[src/rtl/lut_scan_reader.sv]
// Sweeps a 1-bit truth-table RAM through a one-cycle-latency read port, streams the
// address of every set entry on a valid/ready interface, and counts the ones found.
module lut_scan_reader #(
  parameter int unsigned DEPTH = 16,
  parameter int unsigned AW    = 4
) (
  input  logic          clk,
  input  logic          rst,
  input  logic          start,
  output logic          busy,
  output logic          rd_en,
  output logic [AW-1:0] rd_addr,
  input  logic          rd_data,
  output logic          m_valid,
  input  logic          m_ready,
  output logic [AW-1:0] m_addr,
  output logic [AW:0]   ones_cnt,
  output logic          done
);

  typedef enum logic [2:0] {
    S_IDLE,
    S_REQ,
    S_CAP,
    S_EMIT,
    S_DONE
  } state_t;

  localparam logic [AW-1:0] LAST_IDX = AW'(DEPTH - 1);

  state_t        state_q, state_d;
  logic [AW-1:0] idx_q, idx_d;
  logic [AW:0]   ones_q, ones_d;
  logic [AW-1:0] m_addr_q, m_addr_d;
  logic [AW-1:0] rd_addr_q, rd_addr_d;
  logic          busy_q, busy_d;
  logic          rd_en_q, rd_en_d;
  logic          m_valid_q, m_valid_d;
  logic          done_q, done_d;

  always_comb begin
    state_d  = state_q;
    idx_d    = idx_q;
    ones_d   = ones_q;
    m_addr_d = m_addr_q;

    unique case (state_q)
      S_IDLE: begin
        if (start) begin
          state_d = S_REQ;
          idx_d   = '0;
          ones_d  = '0;
        end
      end
      S_REQ: state_d = S_CAP;
      S_CAP: begin
        if (rd_data) begin
          m_addr_d = idx_q;
          state_d  = S_EMIT;
        end else if (idx_q == LAST_IDX) begin
          state_d = S_DONE;
        end else begin
          idx_d   = idx_q + 1'b1;
          state_d = S_REQ;
        end
      end
      S_EMIT: begin
        if (m_ready) begin
          ones_d = ones_q + 1'b1;
          if (idx_q == LAST_IDX) begin
            state_d = S_DONE;
          end else begin
            idx_d   = idx_q + 1'b1;
            state_d = S_REQ;
          end
        end
      end
      S_DONE:  state_d = S_IDLE;
      default: state_d = S_IDLE;
    endcase

    // Outputs are decoded from the next state so they register in step with the FSM.
    rd_en_d   = (state_d == S_REQ);
    rd_addr_d = (state_d == S_REQ) ? idx_d : rd_addr_q;
    m_valid_d = (state_d == S_EMIT);
    done_d    = (state_d == S_DONE);
    busy_d    = (state_d == S_REQ) || (state_d == S_CAP) || (state_d == S_EMIT);
  end

  always_ff @(posedge clk) begin
    if (rst) begin
      state_q   <= S_IDLE;
      idx_q     <= '0;
      ones_q    <= '0;
      m_addr_q  <= '0;
      rd_addr_q <= '0;
      busy_q    <= 1'b0;
      rd_en_q   <= 1'b0;
      m_valid_q <= 1'b0;
      done_q    <= 1'b0;
    end else begin
      state_q   <= state_d;
      idx_q     <= idx_d;
      ones_q    <= ones_d;
      m_addr_q  <= m_addr_d;
      rd_addr_q <= rd_addr_d;
      busy_q    <= busy_d;
      rd_en_q   <= rd_en_d;
      m_valid_q <= m_valid_d;
      done_q    <= done_d;
    end
  end

  assign busy     = busy_q;
  assign rd_en    = rd_en_q;
  assign rd_addr  = rd_addr_q;
  assign m_valid  = m_valid_q;
  assign m_addr   = m_addr_q;
  assign ones_cnt = ones_q;
  assign done     = done_q;

endmodule
[config.mk]
export PLATFORM = ihp-sg13g2
export DESIGN_NAME = lut_scan_reader
export DESIGN_NICKNAME = d
export VERILOG_FILES = /design/src/rtl/lut_scan_reader.sv
export SDC_FILE = /design/constraint.sdc
export NUM_CORES = 1
export LEC_CHECK = 0
export BUFFER_PORTS_ARGS = -buffer_cell sg13g2_buf_2
export CAP_MARGIN = 25
export CORE_UTILIZATION = 55
export CTS_CLUSTER_DIAMETER = 50
export DETAILED_ROUTE_END_ITERATION = 6
export PLACE_DENSITY = 0.81
export RECOVER_POWER = 50
export SYNTH_ARGS = -nofsm -noshare
export SYNTH_HDL_FRONTEND = slang
export SYNTH_SLANG_ARGS = --single-unit
[constraint.sdc]
create_clock -name clk -period 1.41 [get_ports clk]
set_input_delay 0.3525 -clock clk [delete_from_list [all_inputs] [get_ports clk]]
set_output_delay 0.3525 -clock clk [all_outputs]
set_load 0.005 [all_outputs]
# Word-level counts from Yosys, hierarchy flattened

Cells that the tools add are included.

Flip-flop bits (word level): 24
Bits of input ports: 5
Output and inout port bits: 17
Word-level logic and storage cells: 40

Add/subtract/negate cells: 2
Equal/unequal tests: 10
Multiplexer cells: 13
Reductions and logical operators: 6

Operators with widths:

| cell                                                            | count |
|---|---|
| 4-bit 2-to-1 mux                                                | 4 |
| 3-bit by 2-bit == test with 1-bit output, second input constant | 4 |
| 3-bit 2-to-1 mux                                                | 4 |
| 3-bit one-hot mux with 4 select lines                           | 1 |
| 4-bit one-hot mux with 3 select lines                           | 1 |
| 5-bit 2-to-1 mux                                                | 2 |
| 5-bit one-hot mux with 2 select lines                           | 1 |
| 3-bit by 1-bit == test with 1-bit output, second input constant | 2 |
| 5-bit by 1-bit adder with 5-bit output, second input constant   | 1 |
| 4-bit by 1-bit adder with 4-bit output, second input constant   | 1 |
| 4-bit == test, second input constant                            | 1 |
| 2-bit inequality test, second input constant                    | 2 |
| 3-bit == test, second input constant                            | 1 |
| 3-bit logical NOT                                               | 1 |
| 3-bit AND reduction                                             | 1 |
| 1-bit logical OR                                                | 2 |
| 2-bit AND reduction                                             | 1 |
| 2-bit nonzero test                                              | 1 |

# Logic depth before layout (Yosys ltp)

Gate-level depths: netlist of run 1.

Depth after elaboration: 7
Gate-level depth with buffers: 6
Depth with buffers taken out: 5

# Worst setup path after synthesis of run 1

No wires, ideal clock.

Kind: input to register
Start: in start
End: reg rd_addr_q[3] (netlist: rd_addr[3])
Setup time: 0.122 ns
Arrival: 0.959 ns
Data required time: 1.288 ns
Path slack: 0.329 ns
Cell stages on the path: 6
Buffers on the path: 1
Path through: or2_2 -> a21o_1 -> nand3_1 -> buf_4 -> mux2_1 -> nor2b_2

Cells in the longest elaborated chain, start to end: 3
Elaborated cells between the ends (all ways): 5
Those cells by class: 1 x eq/ne; 4 x mux

RTL lines:

| item                                     | line | source |
|---|---|---|
| start, declared                          | 9    | `input logic start,` |
| 3-bit 2-to-1 mux                         | 49   | `if (start) begin` |
| 3-bit one-hot mux with 4 select lines    | 47   | `unique case (state_q)` |
| 3-bit by 1-bit == test with 1-bit output | 84   | `rd_addr_d = (state_d == S_REQ) ? idx_d : rd_addr_q;` |
| end signal, assigned                     | 106  | `rd_addr_q <= rd_addr_d;` |
| end, declared                            | 35   | `logic [AW-1:0] rd_addr_q, rd_addr_d;` |

Parallel ways exist; a longest one is shown, timed or not.
A chain may end at the register's enable or synchronous reset.

# Final worst setup path of run 1

Start: reg state_q[1]
End: reg rd_addr_q[1] (netlist: rd_addr[1])

Cells in the longest elaborated chain, start to end: 3
Elaborated cells between the ends (all ways): 9
Those cells by class: 4 x eq/ne; 4 x mux; 1 x reduce/logical

RTL lines:

| item                                                                   | line | source |
|---|---|---|
| start, declared                                                        | 31   | `state_t state_q, state_d;` |
| start signal, assigned                                                 | 102  | `state_q <= state_d;` |
| 3-bit by 2-bit == test with 1-bit output, or another cell as far along | 47   |  |
| 3-bit one-hot mux with 4 select lines                                  | 47   |  |
| 3-bit by 1-bit == test with 1-bit output                               | 84   |  |

Parallel ways exist; a longest one is shown, timed or not.

==> results of run 1 <==
## logic make-up (layout without fill, tap and decap cells)
group / Yosys count / count (layout) / synth area share (%)
flip-flops: 23 / 23 / 52.41
AND/OR/NAND/NOR: 71 / 71 / 28.61
XOR/XNOR: 1 / 1 / 0.6751
other: 1 / 23 / 0.3376
multiplexers: 1 / 1 / 0.8439
AO/OA/AOI/OAI: 30 / 30 / 13.24
buffers and inverters: 8 / 37 / 3.882
## stage by stage
stage | std cells | hold WS, ps | power [mW] | area, µm²
6_report | 186 | 301.7 | 1.209 | 2508
5_1_grt | 186 | 314.7 | 1.256 | 2508
4_1_cts | 186 | 305.5 | 1.218 | 2538
3_5_place_dp | 180 | 288.3 | 1.019 | 2488
3_3_place_gp | 180 | 286.8 | 1.017 | 2488
2_1_floorplan | 157 | 284.9 | 0.9955 | 2310
## metal layers
metal   up-vias  GRT usage, %
Metal1      562             -
Metal2      454         17.95
Metal3       34         7.809
Metal4        0        0.1059
Metal5        -             0
## worst paths after layout
check | start | end | cells after the start | slack, ps
worst max-delay path | state_q[1] | rd_addr[1] | 5 | 200
worst min-delay path | rd_addr[2] | rd_addr[2] | 2 | 300
worst max register to register | state_q[1] | rd_addr[1] | 5 | 200
worst min register to register | rd_addr[2] | rd_addr[2] | 2 | 300
## cells in the mapped netlist
master    count  area [µm²]
dfrbpq_1     23        1127
a21oi_1      18       163.3
nand2_1      16       116.1
nor3_1       11       99.79
nor2_1       10       72.58
nand3_1       9       81.65
nor2b_1       7       63.50
o21ai_1       7       63.50
nand2b_1      5       45.36
or2_1         4       36.29
a22oi_1       3       32.55
inv_1         3       16.33
nand4_1       3       32.66
a21o_1        2       25.40
and2_1        2       18.14
buf_1         2       14.52
buf_4         2       29.03
or3_1         2       25.40
buf_8         1       23.59
mux2_1        1       18.14
nor2b_2       1       12.70
or2_2         1       10.89
tiehi         1       7.258
xor2_1        1       14.52
## critical path, stage by stage, from the launching register on
cell and delay [ps]:
dfrbpq_1 260, nor2b_1 220, nand3_1 200, nor3_1 200
nor3_1 90, nor3_1 100
## flip-flops by register name, indices dropped and copies added (netlist names)
signal	flops
ones_cnt	5
busy	1
rd_addr	4
state_q	2
done	1
m_valid	1
idx_q	4
m_addr	4
rd_en	1
## power groups by stage
stage	clock, mW	sequential, mW	combinational (mW)
CTS	0.217	0.905	0.0964
global placement	0	0.923	0.0946
global route	0.246	0.903	0.107
finish	0.208	0.906	0.0953
floorplan	0	0.920	0.0754
detailed placement	0	0.923	0.0962
## area by class of cell
| class | count | area [µm²] |
|---|---|---|
| Fill cell | 205 | 1237 |
| Sequential cell | 23 | 1127 |
| Multi-Input combinational cell | 103 | 932.6 |
| Timing Repair Buffer | 28 | 214.1 |
| Tie cell | 23 | 166.9 |
| Clock buffer | 5 | 45.36 |
| Inverter | 3 | 16.33 |
| Clock inverter | 1 | 5.443 |
==> results.txt, run 1 <==
- Number of synthesized register bits: 23
- Biggest fanout along the worst timing path: 8
- Wire length on Metal4: between 150 and 200 µm
* Commonest cells after routing, fill and taps aside: dfrbpq_1 (23), tiehi (23), buf_1 (22)
* Count of boundary I/O pins: 22
- Global-route congestion overflow total: 0
- Reported max-cap violation count: 0
- Worst IR drop on VDD: 0.004236 V
- STA classifies the critical path startpoint as a register.
- At the placement stage, the worst setup path has a slack of 125.1 ps.
- Required time worst endpoint: ~1500 ps
- In this run the number of H-tree levels came out at 2.
* Pin count of the biggest net entering global routing: 9
* Number of well taps: 0
- Setup fix buffers added after clock tree synthesis: 0
- Mapped cell area: 2150 µm²
* Initial Util: 57.41%
* RSZ-0062 raised after global routing: false
- The worst path meets setup with 202.3 ps of slack.
- The floorplan step set the die width to 97.53 µm.
- Wire length of the first global-routing pass: 6184 µm
* Post-CTS Resized: 0
- For this run, the number of Yosys warnings is 1.
- Dividing the synthesized area by the synthesized cell count gives 15.93 µm².
- Power density over the cells: roughly 480 nW/µm²
- DIE AREA: 9511 µm²
* # DRC: 0
* Post-DRT Antenna Nets: 0
* Std cell rows: 16
* Number of antenna violations at the first check in global routing: 0
* Via count of the first global-routing pass: 988
- Setup-violating endpoint count in the final report: 0
- Number of nets in the layout: 192
- 0 antenna diodes ended up in the layout.
- Drt total wl: about 3700 µm
* Int Power: 1.006 mW
* Maximum clock frequency: 828.0 MHz
- The worst setup path is captured at a register.
* Area of the core: between 3000 and 4000 µm²
- The number of different library cells used by synthesis comes to 24.
- Clock latency on the worst-skew pair, taken at its later pin, is 200 ps.
- Buffers inserted during clock tree synthesis total 5.
- Normalized max-slew margin: between 90% and 100%
- Net switching is 16.79% of the power.
- The root buffer cell chosen for the clock tree is buf_2.
- Largest clock skew in the final design: 10.56 ps
* Worst-Margin Slew: roughly 210 ps
- Data on the critical path arrives at its endpoint at 1270 ps.
- Share of layout cells above drive strength 1: 6.989%
- Summed over all nets, the half-perimeter wirelength after detailed placement is 3012 µm.
- The total count of max-transition violations in the final report was 0.
* Total length of routed Metal3 wires: 1400 µm
* Clock network fraction of design power: 17.2%
- Summed over all nets, the switching power comes to 202.9 µW.
* Portion of total power attributed to combinational logic: 7.9%
- The worst path in the final design needs a cycle of 1208 ps, including I/O delays and setup.
* Via count: 1,050
- Layout overhead on the synthesized area: 16.62%
* Reported leakage power: ~84 nW
- Maximum buffer depth of the clock tree: 2
- The congestion estimate from routability-driven global placement came to 0.4503.
- Uppermost signal routing layer after detailed routing: Metal4
- Number of clock sinks: 23
- The path class of the tightest hold or removal check is register to register.
* Total routed wire length on the Metal2 layer: 2155 µm
* Number of iterations in the first detailed-routing pass: 4
- Seq/Total Area, Yosys: 52.41%
* Avg WL per Cell: roughly 20 µm
* Final Hold Fails: 0
- The worst setup path is of the register to register kind.
- The number of max-fanout violations in the final report is 0.
* Clock-pin slew of the registers on the worst-case setup and hold paths: 70 ps
* Final total negative setup slack: 0 ps
- Synth Instances: approximately 140
- Chip height: about 98 µm
- Port buffering added 21 buffers.
- TritonCTS built the clock tree.
- The detailed router finished its first iteration with about 120 violations.
- Global routing used just over 6% of the available tracks across all layers.
- Status: finished clean
- Measured on the finished design, the core utilization comes to 66.96%.
- Post-cts hold buffer count: 0
- The worst path uses 85.65% of the clock period.
- In the routed layout, each cell is associated on average with a via count of ~5.6.
* Reg power frac: 74.9%
Note: power is estimated with default switching activity, not from simulation.
==> inputs of run 2 (changes only) <==
CELL_PAD_IN_SITES_DETAIL_PLACEMENT = 0   (was not set)
CELL_PAD_IN_SITES_GLOBAL_PLACEMENT = 1   (was not set)
CORE_UTILIZATION = 45   (was 55)
CTS_BUF_LIST = sg13g2_buf_2 sg13g2_buf_4 sg13g2_buf_8   (was not set)
PLACE_DENSITY = 0.84   (was 0.81)
==> run 2 against run 1 <==
  * Critical path depth unchanged
  * First-iteration DRC count up 14%
  * Register-to-register slack got worse by 30 ps
  * Global-route usage fell by 0.88 points
  * Utilization down 10 points
  * Sequential power about the same
  * Clock power about the same
  * Flip-flop and latch count did not move
  * Worst hold slack lost 0.50 ps
  * Combinational power is 2.4% higher
==> results.txt, run 2 (synthesis results as in run 1) <==
* Global-route usage over all layers: under 10%
* Setup-violating endpoint count in the final report: 0
- On the final layout, the worst hold slack is 301.2 ps.
* Layout overhead on the synthesized area: 16.79%
- Setup fix buffers added after clock tree synthesis: 0
- Dpl cell area: 2491 µm²
- Largest clock skew in the final design: 10.84 ps
* DIE AREA: between 10,000 and 15,000 µm²
- Status: finished clean
- The routed design has 3623 µm of wire.
* Pin count of the biggest net entering global routing: 9
* Avg WL per Cell: 19.37 µm
* Count of final max-slew check failures: 0
- The number of global-route vias before repair was 1,078.
- Clock-pin slew was measured on the worst setup and hold paths at roughly 70 ps.
* Share of layout cells above drive strength 1: 5.882%
- Across all layers, the routed design uses 1,037 vias.
- Commonest non-fill, non-tap cell in the layout: buf_1
- Worst setup slack after layout: 174.7 ps
- Global-route congestion overflow total: 0
* Depth of the most critical reg-to-reg path: 5
- Including well taps, the total number of placed cells is between 150 and 200.
- Clock latency on the worst-skew pair, taken at its later pin, is roughly 210 ps.
- Final Util: 56.93%
* Class of the tightest hold or removal check: register to register
* Element type at the critical path start: register
- Final total negative setup slack: 0 ps
* Required time worst endpoint: roughly 1500 ps
* CP Class: register to register
* Summed area of non-filler cells in the final layout: 2511 µm²
- Final HPWL from detailed placement: 2820 µm
- In this run the worst setup path terminates at rd_addr[3].
- Power comes to 1.211 mW.
- Count of boundary I/O pins: 22
- Worst IR drop on VDD: 0.001991 V
- Average via count per standard cell: 5.545
- The count of nets left with antenna violations once routing finished came out at 0.
* Violation count after the first detailed-route iteration: approximately 130
* Endpoint kind of the worst setup timing path: register
* CTS tree: built
- Worst-Margin Slew: 231.1 ps
- Clock Tree Root: buf_2
- Placement-stage worst setup slack: around 190 ps
- The number of clock buffers added by TritonCTS is 5.
- In this run the tightest slew margin relative to its limit is 90.78%.
* Area of the core: 4411 µm²
- 0 antenna diodes ended up in the layout.
* Critical R2R Launch: state_q[1]
- Final estimated routing congestion in global placement: 0.4527
- # DRC: 0
- For this run, the top clock speed supported by timing is 809.5 MHz.
- Setup slack of the most critical reg-to-reg path: 170 ps
* Beginning of the critical path: state_q[1]
- Number of antenna violations at the first check in global routing: 0
- In this run the power density over the cells is 482.4 nW/µm².
- Setup repair after global routing left no endpoint under its margin.
* Maximum buffer depth of the clock tree: 2
- The number of hold buffers added after CTS was 0.
- Number of well taps: 0
* Wire length of the first global-routing pass: 6206 µm
- The analysis attributes to cell leakage a power of 121.7 nW.
* Number of nets in the layout: around 190
* Endpoint of the most critical register-to-register path: rd_addr[3]
- In this run the core area contains 17 standard-cell rows.
- Reported max-cap violation count: 0
- Post-CTS Resized: 0
- Number of iterations in the first detailed-routing pass: 4
- Final instance count without filler cells: about 190
* Number of max-fanout violations in the final report: 0
- In the layout the commonest cells are buf_1 (25), dfrbpq_1 (23), tiehi (23).
- Final Hold Fails: 0
- Period utilization: 87.61%
* Number of clock sinks: 23
* Initial Util: between 40 and 50%
* # port buffers: 21
- Number of flip-flops in the largest register: 5
- Die extent in x: approximately 100 µm
* Number of levels in the clock H-tree: 2
* Biggest fanout along the worst timing path: 8
* Chip height: roughly 100 µm
- Data arrives at the worst endpoint at approximately 1300 ps.
- Counting I/O delays and the setup requirement, the final critical path takes approximately 1200 ps.
==> run 2: cell count changes in the layout (fill, tap and decap cells not counted) <==
| cell | previous run | this run |
|---|---|---|
| buf_1 | 22 | 25 |
| buf_2 | 11 | 9 |
==> run 2: worst max-delay path: stages (launching register included) <==
cell and delay, ps:
dfrbpq_1 260, nor2b_1 260, nand3_1 220, o21ai_1 160, mux2_1 130, nor2b_2 90
==> run 2: area by class of cell <==
type,count,area [µm²]
multi-input cells,103,932.6
repair buffers,29,217.7
flip-flops and latches,23,1127
fillers,267,1900
tie cells,23,166.9
inverters,3,16.33
clock inverters,1,5.443
clock buffers,5,45.36
==> run 2: power breakdown <==
part	switching, mW	internal [mW]
registers	0.00737	0.896
logic	0.0612	0.0364
clock network	0.137	0.0732
==> run 2: worst min-delay path by stage <==
stage                    start    endpoint  slack, ps  cells past startpoint
floorplan           rd_addr[1]  rd_addr[1]        280                      2
global placement     m_addr[3]   m_addr[3]        290                      2
detailed placement   m_addr[3]   m_addr[3]        290                      2
CTS                        rst  state_q[1]        310                      2
global route               rst  state_q[1]        300                      2
finish               m_addr[3]   m_addr[3]        300                      2
==> run 2: layer usage <==
layer / global-route usage, % / wire length, µm
Metal5: 0 / 0
Metal4: 0 / 68
Metal3: 8.314 / 1620
Metal2: 13.21 / 1935
==> inputs of run 3 (changes only) <==
CTS_BUF_LIST = sg13g2_buf_4 sg13g2_buf_8   (was sg13g2_buf_2 sg13g2_buf_4 sg13g2_buf_8)
==> run 3 against run 2 <==
  * Maximum frequency increased by 0.74%
  * Final cell count unchanged
  * Sequential share of layout area fell by 0.45 points
  * Clock power is 30% higher
  * Utilization up 0.58 points
  * Non-clock buffer count stayed put
  * First-iteration DRC count is 21% lower
  * Via count rose by 0.87%
  * Setup slack gained 9.1 ps
  * Critical path depth did not move
  * Critical path type unchanged
  * Highest routed layer unchanged
==> results.txt, run 3 (synthesis results as in run 1) <==
- The initial antenna violation count was 0.
- Largest clock skew in the final design: between 3 and 4 ps
- No sink is reached through more buffers than the 2 on the longest clock path.
- The final-report hold violation count was 0.
- Clock Tree Root: buf_4
- Relative to the synthesized area, the layout overhead comes to 17.97%.
- The highest metal layer carrying signal wires in the routed design is Metal4.
- Violation count after the first detailed-route iteration: 104
- Headroom to the max-slew limit came out at just over 90%.
- Total routed wire length on the Metal2 layer: 1907 µm
* # DRC: 0
- Across all register-to-register paths, the minimum setup slack is 180 ps.
- For this configuration, the core starts out at a cell density of 48.75%.
- From bottom edge to top edge, the die measures 104.1 µm.
- Element type at the critical path start: register
- Average via count per standard cell: around 5.6
- Before antenna repair, the detailed router went through 4 iterations.
- Global-route usage over all layers: 5.286%
- The run finished with clean final reports.
- Maximum clock frequency: 815.5 MHz
- Worst IR drop on VDD: between 0.002 and 0.0025 V
- Setup fix buffers added after clock tree synthesis: 0
- Std cell rows: 17
- Drt total wl: 3624 µm
* Commonest cells after routing, fill and taps aside: buf_1 (26), dfrbpq_1 (23), tiehi (23)
* Avg WL per Cell: between 15 and 20 µm
- The library cell used most frequently in the layout, excluding fill and tap cells, is buf_1.
* Area of the core: roughly 4400 µm²
- The detail route stage leaves a number of antenna-violating nets equal to 0.
* Depth of the most critical reg-to-reg path: 5
- Final HPWL from detailed placement: roughly 2800 µm
- Cells after DPL: 181
* CP Class: register to register
- Final instance count without filler cells: 187
- Share of layout cells above drive strength 1: 5.348%
- Data on the critical path arrives at its endpoint at 1300 ps.
* Biggest fanout along the worst timing path: 8
* Antenna Cells: 0
- Number of max-fanout violations in the final report: 0
- Summed over all failing endpoints, the final setup total negative slack is 0 ps.
* Setup-violating endpoint count in the final report: 0
* Reported leakage power: ~120 nW
- Max-cap violations in this run came to 0.
- For this design the ratio of total power to cell area is 504.7 nW/µm².
- In this run, CTS created clock tree buffers numbering 5.
- The die is 104.1 µm wide.
* Wire length of the first global-routing pass: 6220 µm
- The register with the most flip-flops in the layout has 5 of them.
- The congestion estimate from routability-driven global placement came to 0.4527.
- Final Util: between 50% and 60%
- Buffers placed on the I/O ports in this run total 21.
- Critical R2R Launch: state_q[1]
- Worst-skew pair later-pin latency: 190 ps
- Tap insertion was completed with 0 tapcells.
- Via count: 1,046
- Count of boundary I/O pins: 22
- Wire segments on Metal4 add up to approximately 76 µm in the final route.
- For the worst setup path, the data required time is 1480 ps.
- DIE AREA: 10,840 µm²
- In this run the worst hold path is classified as register to register.
- CTS saw 23 sinks.
* Period utilization: 86.97%
* Via count of the first global-routing pass: between 1,000 and 1,500
- Clock-pin slew of the registers on the worst-case setup and hold paths: 40 ps
* Number of levels in the clock H-tree: 2
* Endpoint kind of the worst setup timing path: register
- Endpoint of the most critical register-to-register path: rd_addr[3]
- The number of hold buffers added after CTS was 0.
* Placement-stage worst setup slack: 187.6 ps
* Count of final max-slew check failures: 0
- For the pin with the worst max-slew slack, the measured transition is about 230 ps.
* Number of nets in the layout: 193
- Post-route minimum period: 1226 ps
- Number of instances on the worst hold path: 2
- Pin count of the biggest net entering global routing: 9
* Endpoint with the worst hold slack: m_addr[3]
* CTS tree: built
- Summed over all layers, the global routing overflow is 0.
- Hold path startpoint: m_addr[3]
- RSZ-0062 raised after global routing: false
- Post-CTS Resized: 0
* Worst setup slack after layout: 183.8 ps
- Total length of routed Metal3 wires: between 1500 and 2000 µm
## run 3: metrics by stage
| stage | hold WS [ps] | cell area [µm²] | total power, mW |
|---|---|---|---|
| final | 295.6 | 2537 | 1.280 |
| after global routing | 316.6 | 2537 | 1.336 |
| after CTS | 302.0 | 2569 | 1.297 |
| after detailed placement | 290.2 | 2491 | 1.020 |
| after global placement | 286.2 | 2491 | 1.019 |
| after floorplan | 284.9 | 2310 | 0.9955 |
## run 3: worst max-delay path by stage
| stage | end | slack [ps] | from | cells past startpoint |
|---|---|---|---|---|
| 2_1_floorplan | rd_addr[3] | 330 | start | 6 |
| 3_3_place_gp | rd_addr[1] | 210 | m_ready | 7 |
| 3_5_place_dp | rd_addr[1] | 190 | m_ready | 7 |
| 4_1_cts | rd_addr[3] | 190 | state_q[1] | 5 |
| 5_1_grt | rd_addr[1] | 20 | state_q[1] | 5 |
| 6_report | rd_addr[3] | 180 | state_q[1] | 5 |
## run 3: layer usage
metal | global-route usage (%) | vias to the layer above
Metal1 | - | 564
Metal2 | 13.44 | 460
Metal3 | 8.347 | 22
Metal4 | 0 | 0
Metal5 | 0 | -
## run 3: layout make-up
type,instances,area (µm²)
fillers,266,1874
flip-flops and latches,23,1127
multi-input cells,103,932.6
repair buffers,29,215.9
tie cells,23,166.9
clock buffers,5,72.58
inverters,3,16.33
clock inverters,1,5.443
## run 3: worst max-delay path: stages (launching register included)
cell and delay [ps]:
dfrbpq_1 250, nor2b_1 260, nand3_1 220, o21ai_1 160, mux2_1 130, nor2b_2 90
## run 3: power by group
part           switching, mW  internal, mW
clock                  0.140         0.133
combinational         0.0619        0.0361
sequential           0.00740         0.902
total                  0.209          1.07
